**config.mk**
```make
export PLATFORM = asap7
export DESIGN_NAME = bridge_responder
export DESIGN_NICKNAME = d
export VERILOG_FILES = /design/src/rtl/bridge_responder.sv
export SDC_FILE = /design/constraint.sdc
export NUM_CORES = 1
export LEC_CHECK = 0
export BUFFER_PORTS_ARGS = -buffer_cell BUFx2_ASAP7_75t_R
export CAP_MARGIN = 20
export CORE_ASPECT_RATIO = 1.75
export CORE_MARGIN = 1
export CORE_UTILIZATION = 45
export CORNER = TC
export CTS_CLUSTER_DIAMETER = 50
export DETAILED_ROUTE_END_ITERATION = 16
export PLACE_DENSITY = 0.71
export SLEW_MARGIN = 5
export SYNTH_ARGS = -nofsm -noshare
export SYNTH_HDL_FRONTEND = slang
export SYNTH_SLANG_ARGS = --single-unit
export TNS_END_PERCENT = 20
```
**constraint.sdc**
```tcl
# times in ps, capacitances in fF
create_clock -name clk -period 470 [get_ports clk]
set_input_delay 0 -clock clk [delete_from_list [all_inputs] [get_ports clk]]
set_output_delay 0 -clock clk [all_outputs]
set_load 1 [all_outputs]
```
**src/rtl/bridge_responder.sv**
```systemverilog
// Device-side endpoint of the KMBox bridge UART protocol: parses SYNC/CMD/payload
// packets into HID event strobes and answers with fixed 8-byte ACK/NACK/PONG frames.
module bridge_responder #(
  parameter int          CLK_FREQ       = 48_000_000,
  parameter int          TIMEOUT_CLKS   = CLK_FREQ / 1000,
  parameter logic [7:0]  SYNC_BYTE      = 8'hAA,
  parameter logic [7:0]  CMD_MOVE       = 8'h01,
  parameter logic [7:0]  CMD_WHEEL      = 8'h02,
  parameter logic [7:0]  CMD_BTN        = 8'h03,
  parameter logic [7:0]  CMD_MOVE_WHEEL = 8'h04,
  parameter logic [7:0]  CMD_PING       = 8'h05,
  parameter logic [7:0]  CMD_RESET      = 8'h06,
  parameter logic [7:0]  HDR_ACK        = 8'h0C,
  parameter logic [7:0]  HDR_NACK       = 8'h0E,
  parameter logic [7:0]  HDR_PONG       = 8'hA0,
  parameter bit          ACK_EN         = 1'b1,
  parameter logic [7:0]  VERSION        = 8'h01
) (
  input  logic        clk,
  input  logic        rst_n,
  input  logic [7:0]  rx_data,
  input  logic        rx_valid,
  output logic [7:0]  tx_data,
  output logic        tx_valid,
  input  logic        tx_ready,
  output logic        evt_move,
  output logic [15:0] evt_dx,
  output logic [15:0] evt_dy,
  output logic        evt_wheel,
  output logic [7:0]  evt_wheel_val,
  output logic [7:0]  btn_state,
  output logic        evt_btn,
  output logic        evt_reset,
  output logic [15:0] pkt_count,
  output logic [15:0] err_count,
  output logic [7:0]  drop_count,
  output logic        busy
);

  localparam int TW = $clog2(TIMEOUT_CLKS + 1);

  typedef enum logic [1:0] {P_SYNC, P_CMD, P_PAYLOAD} p_state_t;
  typedef enum logic {R_IDLE, R_SEND} r_state_t;

  // Handshake: a response byte transfers on any cycle where tx_valid && tx_ready;
  // tx_valid and tx_data are held unchanged until that happens.

  p_state_t        p_state, p_next;
  r_state_t        r_state, r_next;
  logic [7:0]      cmd_r;
  logic [2:0]      pay_len;
  logic [2:0]      pay_idx;
  logic [7:0]      pay [0:4];
  logic [7:0]      pl  [0:4];
  logic [TW-1:0]   to_cnt;

  logic [2:0]      cmd_len;
  logic            cmd_known;
  logic            timeout;
  logic            bad_cmd;
  logic            done;
  logic [7:0]      done_cmd;

  logic            q_valid;
  logic [7:0]      q_hdr;
  logic [7:0]      q_cmd;

  logic            slot_full;
  logic [7:0]      slot_hdr;
  logic [7:0]      slot_cmd;
  logic            take;
  logic            accept;
  logic [2:0]      tx_idx;
  logic [7:0]      snap [0:7];

  // Parser next-state and decode.
  always_comb begin
    p_next    = p_state;
    cmd_len   = 3'd0;
    cmd_known = 1'b1;
    timeout   = 1'b0;
    bad_cmd   = 1'b0;
    done      = 1'b0;
    done_cmd  = cmd_r;
    for (int i = 0; i < 5; i++) begin
      pl[i] = pay[i];
      if (pay_idx == 3'(i)) pl[i] = rx_data;
    end

    case (rx_data)
      CMD_MOVE:       cmd_len = 3'd4;
      CMD_WHEEL:      cmd_len = 3'd1;
      CMD_BTN:        cmd_len = 3'd2;
      CMD_MOVE_WHEEL: cmd_len = 3'd5;
      CMD_PING:       cmd_len = 3'd0;
      CMD_RESET:      cmd_len = 3'd0;
      default:        cmd_known = 1'b0;
    endcase

    // An arriving byte always takes priority over the idle timeout.
    if (p_state != P_SYNC && !rx_valid && to_cnt == TW'(TIMEOUT_CLKS - 1)) begin
      timeout = 1'b1;
      p_next  = P_SYNC;
    end

    if (rx_valid) begin
      case (p_state)
        P_SYNC: begin
          if (rx_data == SYNC_BYTE) p_next = P_CMD;
        end
        P_CMD: begin
          if (!cmd_known) begin
            bad_cmd = 1'b1;
            p_next  = P_SYNC;
          end else if (cmd_len == 3'd0) begin
            done     = 1'b1;
            done_cmd = rx_data;
            p_next   = P_SYNC;
          end else begin
            p_next = P_PAYLOAD;
          end
        end
        P_PAYLOAD: begin
          if (pay_idx == pay_len - 3'd1) begin
            done   = 1'b1;
            p_next = P_SYNC;
          end
        end
        default: p_next = P_SYNC;
      endcase
    end
  end

  always_comb begin
    q_valid = bad_cmd || (done && (done_cmd == CMD_PING || ACK_EN));
    q_hdr   = HDR_ACK;
    q_cmd   = done_cmd;
    if (bad_cmd) begin
      q_hdr = HDR_NACK;
      q_cmd = rx_data;
    end else if (done_cmd == CMD_PING) begin
      q_hdr = HDR_PONG;
    end
  end

  always_ff @(posedge clk or negedge rst_n) begin
    if (!rst_n) begin
      p_state       <= P_SYNC;
      cmd_r         <= 8'h00;
      pay_len       <= 3'd0;
      pay_idx       <= 3'd0;
      to_cnt        <= '0;
      for (int i = 0; i < 5; i++) pay[i] <= 8'h00;
      evt_move      <= 1'b0;
      evt_wheel     <= 1'b0;
      evt_btn       <= 1'b0;
      evt_reset     <= 1'b0;
      evt_dx        <= 16'h0000;
      evt_dy        <= 16'h0000;
      evt_wheel_val <= 8'h00;
      btn_state     <= 8'h00;
      pkt_count     <= 16'h0000;
      err_count     <= 16'h0000;
    end else begin
      p_state   <= p_next;
      evt_move  <= 1'b0;
      evt_wheel <= 1'b0;
      evt_btn   <= 1'b0;
      evt_reset <= 1'b0;

      if (p_next == P_SYNC || rx_valid) to_cnt <= '0;
      else                              to_cnt <= to_cnt + 1'b1;

      if (rx_valid && p_state == P_CMD && cmd_known) begin
        cmd_r   <= rx_data;
        pay_len <= cmd_len;
        pay_idx <= 3'd0;
      end
      if (rx_valid && p_state == P_PAYLOAD) begin
        for (int i = 0; i < 5; i++) pay[i] <= pl[i];
        pay_idx <= pay_idx + 3'd1;
      end

      if (bad_cmd || timeout) err_count <= err_count + 16'd1;

      if (done) begin
        pkt_count <= pkt_count + 16'd1;
        case (done_cmd)
          CMD_MOVE: begin
            evt_move <= 1'b1;
            evt_dx   <= {pl[1], pl[0]};
            evt_dy   <= {pl[3], pl[2]};
          end
          CMD_WHEEL: begin
            evt_wheel     <= 1'b1;
            evt_wheel_val <= pl[0];
          end
          CMD_MOVE_WHEEL: begin
            evt_move      <= 1'b1;
            evt_wheel     <= 1'b1;
            evt_dx        <= {pl[1], pl[0]};
            evt_dy        <= {pl[3], pl[2]};
            evt_wheel_val <= pl[4];
          end
          CMD_BTN: begin
            btn_state <= (btn_state & ~pl[0]) | (pl[1] & pl[0]);
            evt_btn   <= 1'b1;
          end
          CMD_RESET: begin
            btn_state <= 8'h00;
            evt_btn   <= 1'b1;
            evt_reset <= 1'b1;
          end
          default: ;
        endcase
      end
    end
  end

  // Response FSM: a full slot is taken only from R_IDLE.
  always_comb begin
    r_next   = r_state;
    take     = (r_state == R_IDLE) && slot_full;
    accept   = (r_state == R_SEND) && tx_ready;
    tx_valid = (r_state == R_SEND);
    tx_data  = snap[tx_idx];
    busy     = (p_state != P_SYNC) || slot_full || (r_state != R_IDLE);
    case (r_state)
      R_IDLE:  if (slot_full) r_next = R_SEND;
      R_SEND:  if (accept && tx_idx == 3'd7) r_next = R_IDLE;
      default: r_next = R_IDLE;
    endcase
  end

  always_ff @(posedge clk or negedge rst_n) begin
    if (!rst_n) begin
      slot_full  <= 1'b0;
      slot_hdr   <= 8'h00;
      slot_cmd   <= 8'h00;
      drop_count <= 8'h00;
    end else begin
      if (q_valid) begin
        slot_full <= 1'b1;
        slot_hdr  <= q_hdr;
        slot_cmd  <= q_cmd;
        if (slot_full && !take && drop_count != 8'hFF) drop_count <= drop_count + 8'd1;
      end else if (take) begin
        slot_full <= 1'b0;
      end
    end
  end

  always_ff @(posedge clk or negedge rst_n) begin
    if (!rst_n) begin
      r_state <= R_IDLE;
      tx_idx  <= 3'd0;
      for (int i = 0; i < 8; i++) snap[i] <= 8'h00;
    end else begin
      r_state <= r_next;
      if (take) begin
        tx_idx  <= 3'd0;
        snap[0] <= slot_hdr;
        snap[1] <= slot_cmd;
        snap[2] <= btn_state;
        snap[3] <= pkt_count[7:0];
        snap[4] <= pkt_count[15:8];
        snap[5] <= err_count[7:0];
        snap[6] <= err_count[15:8];
        snap[7] <= VERSION;
      end else if (accept) begin
        tx_idx <= tx_idx + 3'd1;
      end
    end
  end

endmodule

```
# Yosys cells after proc, flatten, opt, wreduce, memory -nomap -nowiden
# Cells that the tools add are included.
[word_totals]
reg_bits = 242
in_bits = 12
out_inout_bits = 102
elab_cells = 159
[op_classes]
add_sub_neg = 7
n_lt_le_gt_ge = 1
n_eq_ne = 23
n_mux = 53
bitwise_logic = 6
reduce_logical = 35
[op_table]
columns = ["operator", "count"]
rows = [
  ["two-way mux 8 bit", 14],
  ["adder 16 x 1 -> 16 bit (second input constant)", 3],
  ["equality test 8 x 3 -> 1 bit (second input constant)", 6],
  ["equality test 8 x 2 -> 1 bit (second input constant)", 4],
  ["case mux 8 bit (2 select lines)", 2],
  ["binary-select mux 8 bit (select 3 bit)", 1],
  ["two-way mux 1 bit", 21],
  ["bitwise AND 8 bit", 2],
  ["equality test 16 bit (second input constant)", 1],
  ["equality test 8 x 1 -> 1 bit (second input constant)", 2],
  ["two-way mux 16 bit", 1],
  ["two-way mux 2 bit", 6],
  ["two-way mux 3 bit", 4],
  ["case mux 3 bit (4 select lines)", 1],
  ["nonzero test 2 bit", 6],
  ["logical AND 1 bit", 10],
  ["adder 8 x 1 -> 8 bit (second input constant)", 1],
  ["equality test 8 bit (second input constant)", 1],
  ["!= test 8 bit (second input constant)", 1],
  ["inverter 8 bit", 1],
  ["bitwise OR 8 bit", 1],
  ["AND reduction 2 bit", 4],
  ["adder 3 x 1 -> 3 bit (second input constant)", 2],
  ["equality test 3 x 2 -> 1 bit (second input constant)", 2],
  ["other kinds (17)", 28],
]

# Depth between registers and ports, before layout
# Gate-level depths: netlist of the first run.
[depth]
word_depth = 11
mapped_depth = 10

# Worst setup path before layout of the first run
# No wires, ideal clock.
[synth_timing]
path_type = "reg-to-reg"
start = "reg to_cnt[0]"
end = "reg err_count[13]"
setup_ps = 25.8
t_arrival_ps = 390.6
setup_slack_ps = 53.6
stages_incl_launch_ff = 9
n_path_buf = 1
synth_period_minus_slack_ps = 416.4
cell_sequence = "DFFASRHQNx1 OR5x1 OR3x1 OR5x1 BUFx3 AO21x2 OR4x1 OR4x1 XNOR2x1"
[synth_between]
elab_chain_cells = 4
[synth_rtl]
columns = ["element", "line", "source"]
rows = [
  ["start: declaration", "55", "logic [TW-1:0] to_cnt;"],
  ["start signal: assignment", "172", "else to_cnt <= to_cnt + 1'b1;"],
  ["equality test 16 bit", "101", "if (p_state != P_SYNC && !rx_valid && to_cnt == TW'(TIMEOUT_CLKS - 1)) begin"],
  ["logical AND 1 bit", "101", ""],
  ["two-way mux 1 bit", "101", ""],
  ["logical OR 1 bit", "184", "if (bad_cmd || timeout) err_count <= err_count + 16'd1;"],
  ["end signal: assignment", "184", ""],
  ["end: declaration", "35", "output logic [15:0] err_count,"],
]
# Every way passes these cells.
# A chain may end at the register's enable or synchronous reset.

# Final worst setup path of the first run
[layout_timing]
start = "reg to_cnt[0]"
end = "reg err_count[12]"
# Same word-level chain as after synthesis.

==> results of run 1 <==
==> worst min-delay path by stage <==
| stage | startpoint | end | slack [ps] |
|---|---|---|---|
| 6_report | rst_n | evt_dx[3]$_DFFE_PN0P_ | 3 |
| 5_1_grt | rx_data[2] | evt_dy[2]$_DFFE_PN0P_ | 2 |
| 4_1_cts | rx_data[6] | evt_dy[6]$_DFFE_PN0P_ | 2 |
| 3_5_place_dp | rst_n | evt_dy[12]$_DFFE_PN0P_ | 25 |
| 3_3_place_gp | rst_n | evt_dy[12]$_DFFE_PN0P_ | 25 |
| 2_1_floorplan | rst_n | btn_state[0]$_DFFE_PN0P_ | -21 |
==> final cells by class <==
cell class                 count  area [um2]  share of cell area, %
multi-input combinational    763        76.7                   37.5
tap                          192        5.60                   2.74
timing repair buffer         169        13.0                   6.36
sequential                   232        87.9                   43.0
clock buffer                  18        4.40                   2.15
tie                          232        10.1                   4.96
inverter                     144        6.30                   3.08
clock inverter                 3       0.262                  0.128
==> per-layer routing <==
metal / part of all wire [%] / wire length [um]
M2: 33 / 1280
M3: 55 / 2120
M4: 9.1 / 347
M5: 2.1 / 81
M6: 0 / 0
M7: 0 / 0
==> metrics by stage <==
stage | cell area, um2 | cells | total power (W) | hold slack (ps) | setup slack, ps
3_5_place_dp | 197 | 1699 | 0.000899 | 25.2 | 57.0
2_1_floorplan | 186 | 1440 | 0.000823 | -21.2 | 53.6
3_3_place_gp | 197 | 1699 | 0.000896 | 24.7 | 61.9
4_1_cts | 204 | 1753 | 0.00129 | 1.56 | 59.4
6_report | 204 | 1753 | 0.00129 | 3.34 | 58.5
5_1_grt | 204 | 1753 | 0.00133 | 1.64 | 50.2
==> power breakdown <==
part	internal, W	switching, W	leakage (nW)	total (W)
Clock	0.000197	0.000194	6.99	0.000391
Sequential	0.000527	0.0000481	43.5	0.000575
Combinational	0.000157	0.000164	101	0.000320
Total	0.000881	0.000406	152	0.00129
==> what timing repair did <==
item,4_1_cts,5_1_grt
hold buffers,33,0
hold endpoints to repair,159,0
endpoints found under the setup margin,0,0
==> cells in the mapped netlist <==
library cell  instances
OAI22x1               7
OA211x2              15
XNOR2x2              34
OR4x1                19
OA33x2                2
AOI211x1              1
AO222x2               3
AO221x1               6
BUFx3                 2
OA22x2                4
AO32x1                3
AND2x2               35
AO211x2               1
OA21x2              135
OR2x2                13
AO21x2                1
XOR2x2                6
OR5x1                11
AO31x2                1
AOI21x1              29
AND5x1                1
OA31x2                1
TIEHIx1               1
AND4x1                7
OAI21x1              25
NAND2x1             143
NOR2x1               71
OR3x1                40
AND3x1               44
DFFASRHQNx1         232
BUFx2                67
XNOR2x1               2
NOR3x1                3
INVx1               144
AO21x1              100
==> state kept, by name, summed over array words and instances, names as in the netlist <==
name           cells
tx_idx             3
err_count         16
evt_dy            16
slot_hdr           3
evt_btn            1
slot_cmd           8
p_state            2
btn_state          8
evt_move           1
to_cnt            16
pkt_count         16
cmd_r              8
pay_idx            3
pay_len            3
tx_valid           1
evt_dx            16
evt_reset          1
slot_full          1
drop_count         8
evt_wheel_val      8
snap              52
evt_wheel          1
pay               40
==> worst reg2reg max path: stages, from the launching register on <==
cell	delay, ps
DFFASRHQNx1	76
OR5x1	67
OR3x1	44
OR5x1	51
AO21x2	37
OR4x1	54
OR3x1	35
XNOR2x2	29
==> cells by family (layout without fill, tap and decap cells) <==
logic type / after synthesis / count (layout) / synth area share [%]
AO/OA/AOI/OAI: 334 / 334 / 20.0
XOR/XNOR: 42 / 42 / 3.84
buffers and inverters: 213 / 334 / 6.45
flip-flops: 232 / 232 / 49.9
other: 1 / 232 / 0.0248
AND/OR/NAND/NOR: 387 / 387 / 19.8
==> results by group, run 1 <==
Status
  – Status: complete, no violations

Timing
  – Period utilization: 87.6%
  – Slew headroom: a little over a fifth
  – RSZ-0062 raised after global routing: false
  – Count of pins over their slew limit: 0
  – Hold Fails Final Rpt: 0
  – Fin Clk Skew: about 7.6 ps
  – # setup viols final: 0
  – Setup_tns: 0 ps
  – Least-Margin Pin Slew: ~250 ps
  – Fmax: 2430 MHz
  – Tmin final: between 400 and 500 ps

Die
  – Die ar.: about 480 um2
  – Initial Utilization: between 40% and 50%
  – DIE HEIGHT: 28.2 um
  – Row cnt: 96
  – Core Area: approximately 390 um2
  – Die W: 17.0 um
  – Boundary Pins: approximately 110

Synthesis
  – FF+latch count, synth: about 230
  – Area share of the largest cell type after synthesis: roughly 50%
  – Ys Warns: 1
  – Sequential area share after synthesis: between 40 and 50%
  – Netlist cell types: 35
  – Synthesized instance count: approximately 1200
  – Mapped Area: between 150 and 200 um2
  – Area contributors post-synth: DFFASRHQNx1, OA21x2, NAND2x1
  – Avg Inst Size Synth: around 0.15 um2
  – Leading area contributor after synthesis: DFFASRHQNx1

Run
  – Max Cap Violations: 0

Layout
  – Most frequent cells in the layout: DFFASRHQNx1, TIEHIx1, BUFx2
  – Share of cells above drive strength 1: ~28%
  – P&R area growth vs syn: 16.1%
  – Fill count: 1999
  – Fin nets: ~1600
  – Ant. Diodes: 0
  – Fin util: about 53%

GRT
  – Global route overflow: 0
  – Vias in the first global route: about 11000
  – Most Crowded Layer GR: M3
  – M4 Resource Use GR: 1.59%
  – M3 GRT Util: 22.1%
  – Pin count of the biggest net entering global routing: between 90 and 100
  – M2 usage: between 20% and 30%
  – Overall Global Routing Usage: 9.65%
  – First-pass GRT wire length: between 6000 and 7000 um

Routing
  – Iteration count of the initial detailed-routing pass: 5
  – Drt total wl: roughly 3800 um
  – Wire per inst: about 2.2 um
  – DRC marker count from the first detailed-route iteration: between 200 and 250
  – Post-route DRC violation count: 0
  – Vias/cell: 6.91
  – Detail Route Antenna Nets: 0
  – Via count: roughly 12000

Worst setup path
  – Reg2reg start: to_cnt[0]$_DFF_PN0_
  – Worst R2R Path Depth: 7
  – Critical Path Sink: err_count[12]$_DFFE_PN0P_
  – Crit-path max FO: 7
  – Top delay family on crit path: simple AND/OR/NAND/NOR gates
  – Critical path type: reg2reg
  – CP bufs+invs: 0
  – Critical Path Max Stage Delay: about 76 ps
  – Crit path arrival time: 473 ps
  – R2R setup slack: between 50 and 60 ps
  – WP depth: 7
  – Critical Path Start Type: flop
  – Worst path required time: 532 ps
  – Cells along the critical path: OR5x1, OR3x1, OR5x1, AO21x2, OR4x1, OR3x1, XNOR2x2
  – Crit-path slowest cell: DFFASRHQNx1
  – R2R Path End: err_count[12]$_DFFE_PN0P_
  – CP Capture Type: flop
  – Crit path from: to_cnt[0]$_DFF_PN0_

Clock tree
  – Clock Sinks: 232
  – Worst-Skew Late Latency: approximately 81 ps
  – Num CTS Buffers: 13
  – H-tree lvl count: 1
  – TritonCTS clock tree: done
  – Max clock buf depth: 3
  – Postcts setup bufs: 0
  – Clk root buf: BUFx8
  – CTS clk-pin slew, worst paths: between 15 and 20 ps

Placement
  – IO Port Bufs: 113
  – Routability congestion estimate: ~0.58
  – DP HPWL: approximately 2700 um

Min path
  – Hold Path Class: in2async

Power and ir drop
  – Leakage: around 150 nW
  – Power per cell area: roughly 6300 nW/um2
  – VDD IR max: between 3 and 4 mV
Power figures use the tool's default switching activity.
==> inputs of run 2 (changes only) <==
==> constraint.sdc (replaced) <==
# times in ps, capacitances in fF
create_clock -name clk -period 470 [get_ports clk]
set_input_delay 23.5 -clock clk [delete_from_list [all_inputs] [get_ports clk]]
set_output_delay 23.5 -clock clk [all_outputs]
set_load 1 [all_outputs]
==> run 2 against run 1 <==
Cell area fell by 0.56%. Hold slack improved by 4.7 ps. Total power fell by 1.0%. Utilization fell by 0.29 points. Non-clock buffer count fell by 13. Critical path depth fell by 2. Die area did not move. Critical endpoint is now tx_data[1].
==> results by group, run 2 (synthesized netlist as in run 1, its figures left out) <==
Timing
  – Least-Margin Pin Slew: roughly 170 ps
  – Setup_tns: 0 ps
  – Tmin final: 429 ps
  – Fin Clk Skew: around 7.4 ps
  – Slew headroom: about half
  – Fmax: around 2300 MHz
  – Hold Fails Final Rpt: 0
  – # setup viols final: 0
  – RSZ-0062 raised after global routing: false
  – Count of pins over their slew limit: 0
  – Period utilization: between 90% and 100%
  – Hold_ws: around 8.0 ps

Layout
  – Max reg flops: between 50 and 60
  – Most frequent cells in the layout: DFFASRHQNx1, TIEHIx1, INVx1
  – Most flops, register: snap
  – Top flop regs: snap: 52 flops, pay: 40 flops
  – Fin nets: around 1600
  – Share of cells above drive strength 1: between 20% and 30%
  – Ant. Diodes: 0
  – P&R area growth vs syn: 15.4%

Clock tree
  – Hold_buf cts: 18
  – Max clock buf depth: 3
  – Worst-Skew Late Latency: between 80 and 90 ps
  – H-tree lvl count: 1
  – TritonCTS clock tree: done
  – Clock Sinks: approximately 230
  – Num CTS Buffers: 13
  – Postcts setup bufs: 0
  – CTS clk-pin slew, worst paths: 17 ps
  – Clk root buf: BUFx8

Routing
  – Detail Route Antenna Nets: 0
  – Vias/cell: between 6 and 7
  – M4 WL post-DR: roughly 290 um
  – Wire length on M3: about 2100 um
  – Drt total wl: ~3700 um
  – Via count: around 12000
  – DRC marker count from the first detailed-route iteration: approximately 270
  – Iteration count of the initial detailed-routing pass: 4
  – Wire per inst: 2.15 um
  – Post-route DRC violation count: 0
  – Routed M2 length: 1280 um

Min path
  – HP Start: rx_data[6]
  – Hold Path Stages: 3
  – Min-Delay Endpoint: pay[22]$_DFFE_PN0P_
  – Hold Path Class: in2reg

GRT
  – Pin count of the biggest net entering global routing: 90
  – Global route overflow: 0
  – Overall Global Routing Usage: under 10%
  – First-pass GRT wire length: roughly 6000 um
  – Vias in the first global route: around 11000

Worst setup path
  – Critical Path Max Stage Delay: between 100 and 150 ps
  – Worst R2R Path Depth: 7
  – R2R setup slack: ~56 ps
  – Crit-path slowest cell: DFFASRHQNx1
  – Worst path required time: approximately 450 ps
  – Cells along the critical path: INVx1, NAND2x1, NOR2x1, OA33x2, BUFx2
  – R2R Path End: err_count[12]$_DFFE_PN0P_
  – CP Capture Type: primary output
  – Crit-path max FO: 14
  – Reg2reg start: to_cnt[0]$_DFF_PN0_
  – Critical path type: reg2out
  – Critical Path Start Type: flop
  – Crit path arrival time: between 400 and 500 ps

Placement
  – DP HPWL: 2750 um
  – Routability congestion estimate: 0.576
  – IO Port Bufs: roughly 110

Status
  – Status: complete, no violations

Die
  – DIE HEIGHT: 28.2 um
  – Boundary Pins: approximately 110
  – Row cnt: 96
  – Core Area: about 390 um2
  – Die W: roughly 17 um
  – Initial Utilization: a little under half
  – Die ar.: between 400 and 500 um2

Power and ir drop
  – Final Power: 0.00127 W
  – Power per cell area: roughly 6300 nW/um2
  – VDD IR max: approximately 4.7 mV
  – Leakage: 151 nW

Run
  – Max Cap Violations: 0
==> run 2: worst max path at each step <==
stage                     depth (start not counted)                   from                        end
after global placement                            7    to_cnt[0]$_DFF_PN0_  err_count[13]$_DFFE_PN0P_
final                                             5  tx_idx[1]$_DFFE_PN0P_                 tx_data[1]
after detailed placement                          7    to_cnt[0]$_DFF_PN0_  err_count[13]$_DFFE_PN0P_
after CTS                                         5  tx_idx[1]$_DFFE_PN0P_                 tx_data[1]
after floorplan                                   8    to_cnt[0]$_DFF_PN0_  err_count[13]$_DFFE_PN0P_
after global routing                              5  tx_idx[1]$_DFFE_PN0P_                 tx_data[1]
==> run 2: cell type report <==
| type | count | area [um2] |
|---|---|---|
| well taps | 192 | 5.60 |
| fillers | 2056 | 183 |
| clock inverters | 3 | 0.306 |
| repair buffers | 156 | 12.1 |
| multi-input cells | 763 | 76.7 |
| tie cells | 232 | 10.1 |
| flip-flops and latches | 232 | 87.9 |
| inverters | 144 | 6.30 |
| clock buffers | 16 | 4.08 |
==> run 2: routing by layer <==
layer,share of wire (%),GRT usage (%)
M2,34,20.4
M3,56,21.5
M4,7.7,1.33
M5,1.8,1.72
M6,0,0
M7,0,0
==> run 2: metrics by stage <==
| stage | setup WS, ps | utilization (%) | instances | area [um2] |
|---|---|---|---|---|
| after detailed placement | 55.8 | 51.1 | 1701 | 197 |
| after floorplan | 53.6 | - | 1440 | 186 |
| after CTS | 43.3 | 52.6 | 1738 | 203 |
| final | 41.5 | 52.6 | 1738 | 203 |
| after global routing | 26.2 | 52.6 | 1738 | 203 |
| after global placement | 62.1 | 51.1 | 1701 | 197 |
==> run 2: power breakdown <==
group | switching, W | internal [W] | total, W | leakage (nW)
Sequential | 0.0000402 | 0.000527 | 0.000568 | 43.5
Clock | 0.000194 | 0.000185 | 0.000380 | 6.66
Combinational | 0.000172 | 0.000155 | 0.000327 | 101
Total | 0.000406 | 0.000868 | 0.00127 | 151
==> run 2: critical path, delay by kind of cell, from the launching register on <==
| family | cells | cell delay [ps] |
|---|---|---|
| and+or+nand+nor | 2 | 95 |
| buffers and inverters | 2 | 77 |
| AOI/OAI and AO/OA | 1 | 41 |
| DFF | 1 | 108 |
==> inputs of run 3 (changes only) <==
CORE_UTILIZATION = 40   (was 45)
PLACE_DENSITY = 0.65   (was 0.71)
==> run 3 against run 2 <==
Cell area increased by 0.65%. Worst setup slack got worse by 0.99 ps. Hold slack got worse by 2.7 ps. Sequential power increased by 2%. Critical path depth unchanged. Register-to-register slack got worse by 4 ps. Combinational power decreased by 4%. Utilization decreased by 5.7 points. Non-clock buffer count decreased by 3. Clock power increased by 14%. Maximum frequency decreased by 0.23%. Largest cell class unchanged. Highest routed layer unchanged.
==> results by group, run 3 (synthesized netlist as in run 1, its figures left out) <==
Routing
  – Detail Route Antenna Nets: 0
  – Iteration count of the initial detailed-routing pass: 4
  – Post-route DRC violation count: 0
  – Wire per inst: between 2 and 2.5 um
  – Drt total wl: just under 4000 um
  – DRC marker count from the first detailed-route iteration: around 280
  – Via count: between 10000 and 15000
  – Vias/cell: about 6.8

Layout
  – P&R area growth vs syn: 16.2%
  – Top flop regs: snap: 52 flops, pay: 40 flops
  – Max reg flops: 52
  – Most frequent cells in the layout: DFFASRHQNx1, TIEHIx1, INVx1
  – Ant. Diodes: 0
  – Fin nets: about 1600
  – Non-filler instance count after layout: around 1800
  – Share of cells above drive strength 1: 27.6%
  – Fin util: 47.0%
  – Most flops, register: snap
  – Post-Layout Inst Area: 205 um2

Timing
  – Fin Clk Skew: between 7 and 8 ps
  – RSZ-0062 raised after global routing: false
  – Least-Margin Pin Slew: 243 ps
  – Slew headroom: approximately a quarter
  – Hold Fails Final Rpt: 0
  – Final setup margin: just over 40 ps
  – Count of pins over their slew limit: 0
  – # setup viols final: 0
  – Fmax: approximately 2300 MHz
  – Tmin final: around 430 ps
  – Setup_tns: 0 ps
  – Period utilization: between 90 and 100%

Worst setup path
  – Crit-path max FO: 15
  – CP bufs+invs: 2
  – Crit path arrival time: between 400 and 500 ps
  – Cells along the critical path: INVx1, NAND2x1, NOR2x1, OA33x2, BUFx2
  – Critical Path Max Stage Delay: 109 ps
  – Reg2reg start: p_state[0]$_DFF_PN0_
  – Critical Path Start Type: flop
  – Crit-path slowest cell: DFFASRHQNx1
  – Crit path from: tx_idx[1]$_DFFE_PN0P_
  – Top delay family on crit path: flip-flops
  – Critical path type: reg2out
  – CP Capture Type: primary output
  – Worst path required time: between 400 and 500 ps

Placement
  – # placed instances: approximately 1700
  – DP Worst Slack: between 50 and 60 ps
  – IO Port Bufs: between 100 and 150
  – DP Area: 198 um2
  – Routability congestion estimate: between 0.5 and 0.6
  – DP HPWL: between 2000 and 3000 um

Min path
  – HP Start: rx_data[1]
  – Hold Path Class: in2reg

GRT
  – First-pass GRT wire length: approximately 6000 um
  – Global route overflow: 0
  – Pin count of the biggest net entering global routing: between 100 and 150
  – Vias in the first global route: about 11000
  – Overall Global Routing Usage: 8.56%

Die
  – Die ar.: about 530 um2
  – Initial Utilization: 40.4%
  – Row cnt: about 100
  – DIE HEIGHT: 29.8 um
  – Boundary Pins: 114
  – Die W: 17.9 um
  – Core Area: approximately 440 um2

Power and ir drop
  – Power per cell area: around 6500 nW/um2
  – Leakage: around 150 nW
  – VDD IR max: between 5 and 6 mV

Status
  – Status: complete, no violations

Run
  – Max Cap Violations: 0

Clock tree
  – H-tree lvl count: 1
  – Num CTS Buffers: 14
  – Clk root buf: BUFx8
  – Clock Sinks: about 230
  – CTS clk-pin slew, worst paths: about 17 ps
  – TritonCTS clock tree: done
  – Max clock buf depth: 3
  – Worst-Skew Late Latency: 83 ps
==> run 3: cell types whose count changed in the layout (fill, tap and decap cells not counted), sizes merged <==
cell,delta
BUF,-1
CKINVDC,+1
INV,+1
==> run 3: area by class of cell <==
cell class / instances / area [um2]
clock inverters: 5 / 0.671
repair buffers: 153 / 12.0
tie cells: 232 / 10.1
inverters: 144 / 6.30
well taps: 204 / 5.95
fillers: 2178 / 231
flip-flops and latches: 232 / 87.9
clock buffers: 18 / 4.83
multi-input cells: 763 / 76.7
==> run 3: worst min-delay path, cell delays in order <==
cell,delay (ps)
BUFx2,15
BUFx2,32
OA21x2,30
==> run 3: where the power goes <==
group          switching (W)  internal [W]  total [W]
Clock               0.000211      0.000222   0.000433
Combinational       0.000161      0.000154   0.000315
Sequential         0.0000505      0.000528   0.000578
Total               0.000422      0.000903    0.00133
==> run 3: worst paths after layout <==
path / cells after the start / end / slack (ps)
max in group asynchronous: 5 / snap[0]$_DFFE_PN0P_ / 365
max reg2reg: 7 / evt_wheel_val[5]$_DFFE_PN0P_ / 51
max: 5 / tx_data[1] / 40
min reg2reg: 1 / snap[0]$_DFFE_PN0P_ / 56
min in group asynchronous: 5 / pay[26]$_DFFE_PN0P_ / 12
min: 3 / pay[9]$_DFFE_PN0P_ / 5
==> run 3: what timing repair did <==
action	in CTS	in global routing
setup buffers	0	0
hold buffers	18	0
endpoints found under the hold margin	129	0
==> run 3: through the flow <==
stage | total power [W] | hold slack, ps
final | 0.00133 | 5.29
after global routing | 0.00136 | 1.89
after CTS | 0.00133 | 0.546
after detailed placement | 0.000901 | 48.8
after global placement | 0.000898 | 49.3
after floorplan | 0.000823 | 2.34
==> run 3: per-layer routing <==
layer	wire, um	track usage (%)
M2	1400	19.4
M3	2110	19.2
M4	277	1.26
M5	77	1.66
M6	0	0
M7	0	0
